## config.mk

```make
export PLATFORM = asap7
export DESIGN_NAME = spike_rate_monitor
export DESIGN_NICKNAME = d
export VERILOG_FILES = /design/src/rtl/spike_rate_monitor.sv
export SDC_FILE = /design/constraint.sdc
export NUM_CORES = 1
export LEC_CHECK = 0
export BUFFER_PORTS_ARGS = -buffer_cell BUFx4_ASAP7_75t_R
export CAP_MARGIN = 20
export CORE_MARGIN = 1
export CORE_UTILIZATION = 43
export CORNER = BC
export CTS_CLUSTER_DIAMETER = 10
export CTS_CLUSTER_SIZE = 28
export DETAILED_ROUTE_END_ITERATION = 12
export GPL_ROUTABILITY_DRIVEN = 0
export GPL_TIMING_DRIVEN = 0
export PLACE_DENSITY_LB_ADDON = 0.15
export SLEW_MARGIN = 10
export SYNTH_ARGS = -nofsm -noshare
export SYNTH_HDL_FRONTEND = slang
export SYNTH_SLANG_ARGS = --single-unit
```

## constraint.sdc

```tcl
# times in ps, capacitances in fF
create_clock -name clk -period 380 [get_ports clk]
set_input_delay 38 -clock clk [delete_from_list [all_inputs] [get_ports clk]]
set_output_delay 38 -clock clk [all_outputs]
set_load 10 [all_outputs]
```

## src/rtl/spike_rate_monitor.sv

```systemverilog
// Spike-rate and inter-spike-interval monitor for a single neuron spike stream.
// Counts spikes over fixed windows of enabled cycles and tracks the ISI with a burst flag.
module spike_rate_monitor #(
  parameter int unsigned WINDOW_LOG2 = 8,
  parameter int unsigned CNT_W       = 8,
  parameter int unsigned ISI_W       = 8,
  parameter int unsigned BURST_ISI   = 4
) (
  input  logic             clk,
  input  logic             rst,
  input  logic             ena,
  input  logic             clear_i,
  input  logic             spike_i,
  output logic [CNT_W-1:0] rate_o,
  output logic             rate_valid_o,
  input  logic             rate_ready_i,
  output logic             overrun_o,
  output logic [ISI_W-1:0] isi_o,
  output logic             isi_valid_o,
  output logic             burst_o
);

  logic [WINDOW_LOG2-1:0] wcnt_q, wcnt_d;
  logic [CNT_W-1:0]       scnt_q, scnt_d;
  logic [ISI_W-1:0]       icnt_q, icnt_d;
  logic                   have_prev_q, have_prev_d;
  logic [CNT_W-1:0]       rate_q, rate_d;
  logic                   rate_valid_q, rate_valid_d;
  logic                   overrun_q, overrun_d;
  logic [ISI_W-1:0]       isi_q, isi_d;
  logic                   isi_valid_q, isi_valid_d;
  logic                   burst_q, burst_d;

  logic                   xfer;
  logic [CNT_W-1:0]       scnt_sum;
  logic [ISI_W-1:0]       isi_inc;
  logic                   is_burst;

  always_comb begin
    xfer     = rate_valid_q & rate_ready_i;
    scnt_sum = (&scnt_q) ? scnt_q : scnt_q + CNT_W'(spike_i);
    // Saturating increment doubles as the interval value on a spike cycle.
    isi_inc  = (&icnt_q) ? icnt_q : icnt_q + ISI_W'(1);
    is_burst = (32'(isi_inc) <= BURST_ISI);

    wcnt_d       = wcnt_q;
    scnt_d       = scnt_q;
    icnt_d       = icnt_q;
    have_prev_d  = have_prev_q;
    rate_d       = rate_q;
    rate_valid_d = rate_valid_q;
    overrun_d    = overrun_q;
    isi_d        = isi_q;
    isi_valid_d  = 1'b0;
    burst_d      = burst_q;

    if (clear_i) begin
      wcnt_d       = '0;
      scnt_d       = '0;
      icnt_d       = '0;
      have_prev_d  = 1'b0;
      rate_d       = '0;
      rate_valid_d = 1'b0;
      overrun_d    = 1'b0;
      isi_d        = '0;
      burst_d      = 1'b0;
    end else begin
      if (xfer) begin
        rate_valid_d = 1'b0;
      end
      if (ena) begin
        wcnt_d = wcnt_q + WINDOW_LOG2'(1);
        scnt_d = scnt_sum;
        if (&wcnt_q) begin
          rate_d       = scnt_sum;
          rate_valid_d = 1'b1;
          scnt_d       = '0;
          if (rate_valid_q && !xfer) begin
            overrun_d = 1'b1;
          end
        end
        if (spike_i) begin
          icnt_d      = '0;
          have_prev_d = 1'b1;
          if (have_prev_q) begin
            isi_d       = isi_inc;
            isi_valid_d = 1'b1;
            burst_d     = is_burst;
          end
        end else begin
          icnt_d = isi_inc;
        end
      end
    end
  end

  always_ff @(posedge clk or posedge rst) begin
    if (rst) begin
      wcnt_q       <= '0;
      scnt_q       <= '0;
      icnt_q       <= '0;
      have_prev_q  <= 1'b0;
      rate_q       <= '0;
      rate_valid_q <= 1'b0;
      overrun_q    <= 1'b0;
      isi_q        <= '0;
      isi_valid_q  <= 1'b0;
      burst_q      <= 1'b0;
    end else begin
      wcnt_q       <= wcnt_d;
      scnt_q       <= scnt_d;
      icnt_q       <= icnt_d;
      have_prev_q  <= have_prev_d;
      rate_q       <= rate_d;
      rate_valid_q <= rate_valid_d;
      overrun_q    <= overrun_d;
      isi_q        <= isi_d;
      isi_valid_q  <= isi_valid_d;
      burst_q      <= burst_d;
    end
  end

  assign rate_o       = rate_q;
  assign rate_valid_o = rate_valid_q;
  assign overrun_o    = overrun_q;
  assign isi_o        = isi_q;
  assign isi_valid_o  = isi_valid_q;
  assign burst_o      = burst_q;

endmodule
```

== Yosys cells after proc, flatten, opt, wreduce, memory -nomap -nowiden ==
Cells that the tools add are included.

* Reduce and logical (&&, ||, !) cells: 14
* Add/sub/neg operators: 3
* Magnitude comparators: 1
* Muxes and demuxes: 36
* Bitwise gates (word level): 1

{| class="wikitable"
|+ Operators by type and width
! operator !! number
|-
| 8-bit 2-to-1 mux || 17
|-
| 8-bit AND reduction || 3
|-
| 1-bit 2-to-1 mux || 19
|-
| 8-bit by 1-bit adder with 8-bit output (second input constant) || 2
|-
| 2-bit nonzero test || 5
|-
| 8-bit by 1-bit adder with 8-bit output || 1
|-
| 8-bit by 3-bit less-or-equal comparator with 1-bit output (second input constant) || 1
|-
| 3-bit AND reduction || 2
|-
| 2-bit AND reduction || 2
|-
| 1-bit AND || 1
|-
| 1-bit logical AND || 1
|-
| 1-bit logical NOT || 1
|}

* Input port bits: 6
* Bits in registers: 45
* Logic and storage cells: 65

== Depth between registers and ports, before layout ==
Gate-level depths: netlist (run 1).

* Depth after elaboration: 7
* Gate-level depth with buffers: 6

== Least setup slack after synthesis (run 1) ==
Ideal clock, no wire load.

* Kind: reg-to-reg
* From: register icnt_q[2]
* To: register isi_q[1] (netlist: isi_o[1])
* Data required time: 364.4 ps
* Cell stages (with the launch flop): 6
* Period minus slack after synthesis: 192.5 ps
* Data arrival time: 176.9 ps
* Path slack: 187.5 ps
* Buffers on the path: 1
* Path through: DFFASRHQNx1 > OR4x1 > BUFx6f > OR4x2 > OA211x2 > AOI211x1

* Longest elaborated chain between the ends: 6

{| class="wikitable"
|+ Ends and longest elaborated chain
! element !! RTL line !! RTL
|-
| from (decl) || 25 || <nowiki>logic [ISI_W-1:0] icnt_q, icnt_d;</nowiki>
|-
| from (signal assigned) || 112 || <nowiki>icnt_q <= icnt_d;</nowiki>
|-
| 8-bit AND reduction || 43 || <nowiki>isi_inc = (&icnt_q) ? icnt_q : icnt_q + ISI_W'(1);</nowiki>
|-
| 8-bit 2-to-1 mux || 43 ||
|-
| 8-bit 2-to-1 mux || 85 || <nowiki>if (have_prev_q) begin</nowiki>
|-
| 8-bit 2-to-1 mux || 82 || <nowiki>if (spike_i) begin</nowiki>
|-
| 8-bit 2-to-1 mux || 71 || <nowiki>if (ena) begin</nowiki>
|-
| 8-bit 2-to-1 mux || 57 || <nowiki>if (clear_i) begin</nowiki>
|-
| to (signal assigned) || 117 || <nowiki>isi_q <= isi_d;</nowiki>
|-
| to (decl) || 30 || <nowiki>logic [ISI_W-1:0] isi_q, isi_d;</nowiki>
|}

No other way between the ends. The select of a mux whose other input is x is not followed.
A chain may end at the register's enable or synchronous reset.

== Worst setup path in the final report (run 1) ==
Ends and elaborated chain as after synthesis.

==> results of run 1 <==
## power by group through the flow
stage | Combinational, mW | Sequential [mW] | Clock, mW
2_1_floorplan | 0.0351 | 0.110 | 0
3_3_place_gp | 0.0422 | 0.110 | 0
3_5_place_dp | 0.0448 | 0.110 | 0
4_1_cts | 0.0448 | 0.107 | 0.116
5_1_grt | 0.0470 | 0.107 | 0.120
6_report | 0.0447 | 0.107 | 0.114
## cells by family after synthesis
kind of cell	after synthesis	share of synthesized area [%]
AND/OR/NAND/NOR	79	19.7
AO/OA/AOI/OAI	74	24.7
buffers and inverters	51	7.52
flip-flops	45	46.3
XOR/XNOR	4	1.74
other	1	0.119
## layout by cell type (no fill, tap or decap), types with 7 or more instances in the layout
master        n
AND3x1       11
AO21x1       17
AO22x1        7
BUFx2        16
BUFx4        24
DFFASRHQNx1  45
INVx1        38
NAND2x1       9
NOR2x1       11
OA211x2       7
OAI21x1       9
OR2x2         9
OR3x1        18
TIEHIx1      45
## flip-flops by register name (all words and copies together), names as in the netlist
signal / flops
isi_valid_o: 1
wcnt_q: 8
icnt_q: 8
scnt_q: 8
overrun_o: 1
rate_o: 8
rate_valid_o: 1
burst_o: 1
have_prev_q: 1
isi_o: 8
## critical path, delay by kind of cell, from the launching register on
kind | cells | cell delay (ps)
AND/OR/NAND/NOR | 2 | 71
flip-flops | 1 | 63
buffers and inverters | 1 | 17
AO/OA/AOI/OAI | 2 | 40
## synth_stat cells, drive strengths merged, types with 2 or more instances
cell type  number  share of area (%)
AND4            3               0.83
BUF            13                3.0
AOI211          4                1.9
OA31            3                1.8
AND5            2               0.63
OR2             9                2.1
DFFASRHQN      45                 46
NAND2           9                2.1
OAI21           9                2.8
AO22            7                2.5
XNOR2           3                1.3
NOR2           11                2.6
AOI21           6                1.9
OR4             7                2.0
OA21            6                1.7
AND2            6                1.4
AO32            6                1.9
OAI22           6                2.4
OA211           7                2.2
AND3           11                2.6
INV            38                4.5
AO21           17                4.0
OR3            19                4.5
## metal layers
metal / routed length, um / track usage, % / vias to the layer above / part of all wire [%]
M7: 0 / 0 / - / 0
M3: 334 / 13.8 / 116 / 48
M6: 0 / 0 / 0 / 0
M1: - / - / 996 / -
M5: 11 / 1.64 / 0 / 1.6
M4: 58 / 1.74 / 15 / 8.3
M2: 299 / 17.7 / 1462 / 43
## area by class of cell
class | count | area, sq um | share of cell area (%)
clock buffer | 8 | 0.904 | 2.03
buffer | 13 | 1.11 | 2.49
sequential | 45 | 17.1 | 38.3
tie | 45 | 1.97 | 4.41
inverter | 38 | 1.66 | 3.73
timing repair buffer | 26 | 2.97 | 6.67
tap | 66 | 1.92 | 4.32
multi-input combinational | 157 | 17.0 | 38.1
## final timing paths
path,from,to,cells after the start
min,rst,rate_o[3]$_DFFE_PP0P_,2
max in group asynchronous,rst,wcnt_q[6]$_DFFE_PP0P_,4
min reg2reg,overrun_o$_DFFE_PP0P_,overrun_o$_DFFE_PP0P_,1
max reg2reg,icnt_q[2]$_DFFE_PP0P_,isi_o[1]$_DFFE_PP0P_,5
max,icnt_q[2]$_DFFE_PP0P_,isi_o[1]$_DFFE_PP0P_,5
min in group clk,rate_ready_i,overrun_o$_DFFE_PP0P_,3
==> results.rst, run 1 <==
.. list-table::
   :header-rows: 1

   * - Metric
     - Value
   * - Run status
     - finished, final reports clean
   * - Fraction of power consumed by combinational cells
     - 16.9%
   * - Number of warnings reported in the yosys synthesis log
     - 1
   * - Clock latency at the later pin of the worst-skew pair
     - 40 ps
   * - Unrepaired setup endpoints after global routing
     - no
   * - Number of remaining DRC errors
     - 0
   * - First-pass GRT wire length
     - 1.17 mm
   * - Filler cells
     - 449
   * - Global-route usage over all layers
     - 7.14%
   * - Post-synthesis area per instance
     - 0.145 sq um
   * - Hold WC Path Type
     - in2async
   * - CP max stage cell
     - DFFASRHQNx1
   * - Data required time at the worst endpoint
     - 409 ps
   * - Post-synthesis to final-layout area growth
     - 21.0%
   * - Area of the die
     - 127 sq um
   * - Critical Path Max Stage Delay
     - between 60 and 70 ps
   * - Max Clock Skew
     - 4.33 ps
   * - Switching power summed over all nets
     - 88.8 uW
   * - P_leak
     - 21.0 nW
   * - Detailed-route vias per instance
     - 6.51
   * - Crit share post-route
     - between 50% and 60%
   * - Die outline width
     - 11.3 um
   * - Tightest Pin Transition
     - 74.1 ps
   * - Pwr dens
     - 5950 nW/um^2
   * - Largest buffer count on any clock path
     - 2
   * - Overall power of the completed layout
     - 265 uW
   * - Depth of the CTS H-tree
     - 2
   * - Clock tree from TritonCTS
     - built
   * - Buffers on Ports
     - 24
   * - Number of maximum-capacitance violations
     - 0
   * - Wire length per cell after detailed routing
     - 1.77 um
   * - Summed negative setup slack over all endpoints
     - 0 ps
   * - Root Driver
     - BUFx2
   * - Final net count
     - 337
   * - Hold_buf cts
     - 0
   * - Largest net degree at the start of global routing
     - 21
   * - Worst hold slack across all endpoints
     - 13.0 ps
   * - Pre-Repair DR Iteration Count
     - 3
   * - Post-CTS clock slew at the launch and capture registers of the worst setup and hold paths
     - 30 ps
   * - Clock buffer count from CTS
     - 5
   * - Element type at the critical path start
     - flip-flop
   * - Antenna fix cells
     - 0
   * - Timing-limited maximum frequency
     - between 4000 and 5000 MHz
   * - Cells after Synth
     - about 250
   * - Final design utilization
     - 54.5%
   * - Share of final-layout standard cells stronger than drive strength 1
     - 25.6%
   * - Post-route ant nets
     - 0
   * - Flop pwr share
     - 40.2%
   * - Post-layout minimum cycle time
     - roughly 200 ps
   * - Clock sink total
     - 45
   * - Post-cts sizing count
     - 0
   * - Core region area
     - between 80 and 90 sq um
   * - CP Class
     - reg2reg
   * - Cells after DPL
     - 390
   * - Fraction of synthesis flops using an asynchronous set or reset pin
     - 100%
   * - Post-synthesis sequential area ratio
     - 46.3%
   * - Number of hold-slack violations in the final timing report
     - 0
   * - List of cells traversed by the critical path
     - OR4x1 -> BUFx6f -> OR4x2 -> OA211x2 -> AOI211x1
   * - Number of setup buffers added after CTS
     - 0
   * - Remaining max-slew budget at the tightest pin
     - just under 80%
   * - Number of top-level pins
     - 26
   * - Arrival time reported for the critical path endpoint
     - between 200 and 250 ps
   * - Final Routed Wirelength
     - roughly 700 um
   * - Flops & latches, synth
     - 45
   * - HPWL Detailed
     - approximately 520 um
   * - Layout Cells excl Fill
     - roughly 400
   * - Net switching share of the total power
     - 33.5%
   * - Post-route cell area
     - 44.6 sq um
   * - Largest fanout on the critical path
     - 9
   * - Setup-failing EPs final
     - 0
   * - Part of the total power dissipated in the clock network
     - between 40% and 50%
   * - Floorplan row count
     - 33
   * - Distinct cell type count of the synthesized netlist
     - 34
   * - Final global-route overflow total
     - 0
   * - Internal reg-to-reg setup slack
     - 176 ps
   * - Placed cell areas
     - between 40 and 50 sq um
   * - Worst setup margin
     - 176 ps
   * - Height of the die
     - 11.3 um
   * - Starting density of the core
     - 45.1%
   * - Design internal power
     - 176 uW
   * - Max-slew violations
     - 0
   * - Routed vias
     - 2589
   * - Iteration-0 DRC Markers
     - 94
   * - Number of global-route vias before repair
     - 2396
   * - Peak supply drop
     - 0.00168 V
   * - Synth Flop Type
     - DFFASRHQNx1
   * - Setup crit end kind
     - flip-flop
   * - Setup WS pre-CTS
     - 178 ps
   * - Post-synthesis cell area
     - 36.9 sq um
Note: power is estimated with default switching activity, not from simulation.
==> run 2: changes to the inputs <==
--- a/config.mk
+++ b/config.mk
@@ -5,6 +5,7 @@
 export SDC_FILE = /design/constraint.sdc
 export NUM_CORES = 1
 export LEC_CHECK = 0
+export ABC_AREA = 1
 export BUFFER_PORTS_ARGS = -buffer_cell BUFx4_ASAP7_75t_R
 export CAP_MARGIN = 20
 export CORE_MARGIN = 1
==> constraint.sdc (replaced) <==
# times in ps, capacitances in fF
create_clock -name clk -period 190 [get_ports clk]
set_input_delay 19 -clock clk [delete_from_list [all_inputs] [get_ports clk]]
set_output_delay 19 -clock clk [all_outputs]
set_load 10 [all_outputs]
==> results.rst, run 2 <==
.. list-table::
   :header-rows: 1

   * - Metric
     - Value
   * - Most heavily used metal layer in global routing
     - M2 (unchanged)
   * - Hold WC Path Type
     - in2async (unchanged)
   * - Flop pwr share
     - 44.3% (was 40.2%)
   * - Height of the die
     - 11.3 um (about the same)
   * - Timing-limited maximum frequency
     - 5590 MHz (was 4910 MHz)
   * - Setup crit end kind
     - flip-flop (unchanged)
   * - Share of final-layout standard cells stronger than drive strength 1
     - 21.9% (was 25.6%)
   * - Post-cts sizing count
     - 0 (unchanged)
   * - Starting density of the core
     - 43.6% (was 45.1%)
   * - Setup WS pre-CTS
     - 8.83 ps (was 178 ps)
   * - Largest fanout on the critical path
     - 5 (was 9)
   * - Commonest non-fill, non-tap cell in the layout
     - INVx1
   * - Remaining max-slew budget at the tightest pin
     - 68.9% (was 76.8%)
   * - Fraction of power consumed by combinational cells
     - 21.0% (was 16.9%)
   * - CP Class
     - reg2reg (unchanged)
   * - Synth top area share
     - 46.1% (was 46.3%)
   * - Post-synthesis area per instance
     - 0.142 sq um (was 0.145 sq um)
   * - Detailed-route vias per instance
     - 5.77 (was 6.51)
   * - Global-route usage over all layers
     - 6.38% (was 7.14%)
   * - Pre-Repair DR Iteration Count
     - 3 (unchanged)
   * - Largest buffer count on any clock path
     - 2 (unchanged)
   * - Cells after Synth
     - 261 (was 254)
   * - Buffers on Ports
     - 23 (was 24)
   * - Area of the die
     - 127 sq um (about the same)
   * - Fraction of M3 tracks used by global routing
     - 12.4% (was 13.8%)
   * - Max Clock Skew
     - 4.84 ps (was 4.33 ps)
   * - Element type at the critical path start
     - flip-flop (unchanged)
   * - Final design utilization
     - 52.6% (was 54.5%)
   * - Die outline width
     - 11.3 um (about the same)
   * - Post-synthesis to final-layout area growth
     - 20.7% (was 21.0%)
   * - Switching power summed over all nets
     - 201 uW (was 88.8 uW)
   * - Commonest cells after routing, fill and taps aside
     - INVx1 (47), DFFASRHQNx1 (45), TIEHIx1 (45), NAND2x1 (33), OAI21x1 (30) (was DFFASRHQNx1 (45), TIEHIx1 (45), INVx1 (38), BUFx4 (24), OR3x1 (18))
   * - Post-route cell area
     - 44.6 sq um (about the same)
   * - Final net count
     - 347 (was 337)
   * - Arrival time reported for the critical path endpoint
     - 210 ps (was 233 ps)
   * - Cell type with the highest occurrence count on the critical path
     - NAND2x1
   * - Worst setup margin
     - 11.0 ps (was 176 ps)
   * - Wire length per cell after detailed routing
     - 1.46 um (was 1.77 um)
   * - Pwr dens
     - 11800 nW/um^2 (was 5950 nW/um^2)
   * - Number of maximum-capacitance violations
     - 0 (unchanged)
   * - Grt M4 use
     - 2.00% (was 1.74%)
   * - CP max stage cell
     - DFFASRHQNx1 (unchanged)
   * - Worst hold slack across all endpoints
     - 1.10 ps (was 13.0 ps)
   * - Number of hold-slack violations in the final timing report
     - 0 (unchanged)
   * - Run status
     - finished, final reports clean (unchanged)
   * - First-pass GRT wire length
     - 1.04 mm (was 1.17 mm)
   * - Internal reg-to-reg setup slack
     - 11 ps (was 176 ps)
   * - Leading post-synthesis cells by cell area
     - DFFASRHQNx1 (46%), OAI21x1 (9.5%), NAND2x1 (7.8%) (was DFFASRHQNx1 (46%), INVx1 (4.5%), OR3x1 (4.3%))
   * - Distinct cell type count of the synthesized netlist
     - 30 (was 34)
   * - Flops & latches, synth
     - 45 (unchanged)
   * - Critical Path Max Stage Delay
     - 63 ps (about the same)
   * - Clock tree from TritonCTS
     - built (unchanged)
   * - Data required time at the worst endpoint
     - 221 ps (was 409 ps)
   * - Largest net degree at the start of global routing
     - 17 (was 21)
   * - Layout Cells excl Fill
     - 410 (was 398)
   * - Post-route ant nets
     - 0 (unchanged)
   * - Number of warnings reported in the yosys synthesis log
     - 1 (unchanged)
   * - Antenna fix cells
     - 0 (unchanged)
   * - Max-slew violations
     - 0 (unchanged)
   * - Routed vias
     - 2364 (was 2589)
   * - Clock sink total
     - 45 (unchanged)
   * - Final Routed Wirelength
     - 598 um (was 703 um)
   * - Iteration-0 DRC Markers
     - 36 (was 94)
   * - Post-layout minimum cycle time
     - 179 ps (was 204 ps)
   * - List of cells traversed by the critical path
     - NOR2x1 -> NAND2x1 -> NOR2x2 -> NAND2x2 -> AOI21x1 -> INVx1 -> NAND2x1 -> OAI21x1 (was OR4x1 -> BUFx6f -> OR4x2 -> OA211x2 -> AOI211x1)
   * - HPWL Detailed
     - 463 um (was 523 um)
   * - Cells after DPL
     - 398 (was 390)
   * - Setup-failing EPs final
     - 0 (unchanged)
   * - Synth Flop Type
     - DFFASRHQNx1 (unchanged)
   * - Part of the total power dissipated in the clock network
     - 34.8% (was 43.0%)
   * - Design internal power
     - 327 uW (was 176 uW)
   * - P_leak
     - 21.2 nW (was 21.0 nW)
   * - Crit share post-route
     - 94.2% (was 53.6%)
   * - Post-CTS clock slew at the launch and capture registers of the worst setup and hold paths
     - 31 ps (was 30 ps)
   * - Leading cell type by number of instances after synthesis
     - INVx1 (was DFFASRHQNx1)
   * - Fraction of synthesis flops using an asynchronous set or reset pin
     - 100% (unchanged)
   * - Clock buffer count from CTS
     - 5 (unchanged)
   * - Summed negative setup slack over all endpoints
     - 0 ps (unchanged)
   * - Tightest Pin Transition
     - 99.6 ps (was 74.1 ps)
   * - Clock latency at the later pin of the worst-skew pair
     - 41 ps (was 40 ps)
   * - Floorplan row count
     - 34 (was 33)
   * - Depth of the CTS H-tree
     - 2 (unchanged)
   * - Core region area
     - 84.8 sq um (was 81.8 sq um)
   * - Root Driver
     - BUFx2 (unchanged)
   * - Number of top-level pins
     - 26 (unchanged)
   * - Filler cells
     - 485 (was 449)
   * - Number of remaining DRC errors
     - 0 (unchanged)
   * - Post-synthesis cell area
     - 37.0 sq um (was 36.9 sq um)
   * - Largest area contributor in the synthesized netlist
     - DFFASRHQNx1 (unchanged)
   * - Final global-route overflow total
     - 0 (unchanged)
   * - Placed cell areas
     - 43.6 sq um (was 43.7 sq um)
   * - Peak supply drop
     - 0.00363 V (was 0.00168 V)
   * - Number of global-route vias before repair
     - 2287 (was 2396)
   * - Unrepaired setup endpoints after global routing
     - no (unchanged)
   * - Post-synthesis sequential area ratio
     - 46.1% (was 46.3%)
   * - Top cells by count, synth
     - INVx1 (47), DFFASRHQNx1 (45), NAND2x1 (33) (was DFFASRHQNx1 (45), INVx1 (38), OR3x1 (18))
   * - Overall power of the completed layout
     - 528 uW (was 265 uW)
   * - M2 layer usage reported by global route
     - 15.3% (was 17.7%)
   * - Net switching share of the total power
     - 38.1% (was 33.5%)
-- run 2: cell types whose count changed after synthesis, moves of 9 or more --
cell / change
AO21x1: -11
BUFx2: -9
INVx1: +9
NAND2x1: +24
NOR2x1: +9
OAI21x1: +21
OR3x1: -18
-- run 2: worst paths after layout --
kind                       cells after the start                    end                  start
min in group clk                               3  isi_valid_o$_DFF_PP0_                clear_i
min reg2reg                                    1  scnt_q[1]$_DFFE_PP0P_  scnt_q[1]$_DFFE_PP0P_
max in group asynchronous                      3   isi_o[0]$_DFFE_PP0P_                    rst
max                                            8    burst_o$_DFFE_PP0P_  icnt_q[5]$_DFFE_PP0P_
max reg2reg                                    8    burst_o$_DFFE_PP0P_  icnt_q[5]$_DFFE_PP0P_
min                                            2   isi_o[6]$_DFFE_PP0P_                    rst
-- run 2: power by group through the flow --
| stage | combinational [mW] | sequential, mW | clock [mW] |
|---|---|---|---|
| global route | 0.117 | 0.235 | 0.196 |
| floorplan | 0.0896 | 0.240 | 0 |
| detailed placement | 0.109 | 0.241 | 0 |
| global placement | 0.104 | 0.241 | 0 |
| CTS | 0.110 | 0.234 | 0.188 |
| finish | 0.111 | 0.234 | 0.183 |
-- run 2: cells by family after synthesis --
logic type / Yosys count / share of synthesized area (%)
compound gates: 64 / 20.2
buf+inv: 59 / 8.20
other cells: 1 / 0.118
xor+xnor: 4 / 1.81
flops: 45 / 46.1
simple gates: 88 / 23.5
-- run 2: worst max-delay path: cells and delay by family (launching register included) --
kind,cells,cell delay [ps]
flip-flops,1,63
buffers and inverters,1,10
AND/OR/NAND/NOR,5,72
AO/OA/AOI/OAI,2,22
-- run 2: what timing repair did --
action,4_1_cts,5_1_grt
setup buffers,0,1
endpoints found under the setup margin,0,1
endpoints found under the hold margin,5,0
hold buffers,3,0
-- run 2: layout make-up --
| type | count | area (sq um) | share of cell area [%] |
|---|---|---|---|
| timing repair buffer | 29 | 3.06 | 6.86 |
| multi-input combinational | 156 | 16.8 | 37.7 |
| clock inverter | 1 | 0.0729 | 0.163 |
| sequential | 45 | 17.1 | 38.2 |
| tie | 45 | 1.97 | 4.41 |
| buffer | 6 | 0.627 | 1.40 |
| inverter | 53 | 2.41 | 5.39 |
| tap | 68 | 1.98 | 4.44 |
| clock buffer | 7 | 0.612 | 1.37 |
-- run 2: layer usage --
layer	routed length, um	part of all wire (%)
M7	0	0
M6	0	0
M5	14	2.3
M4	41	6.9
M3	292	49
M2	248	41
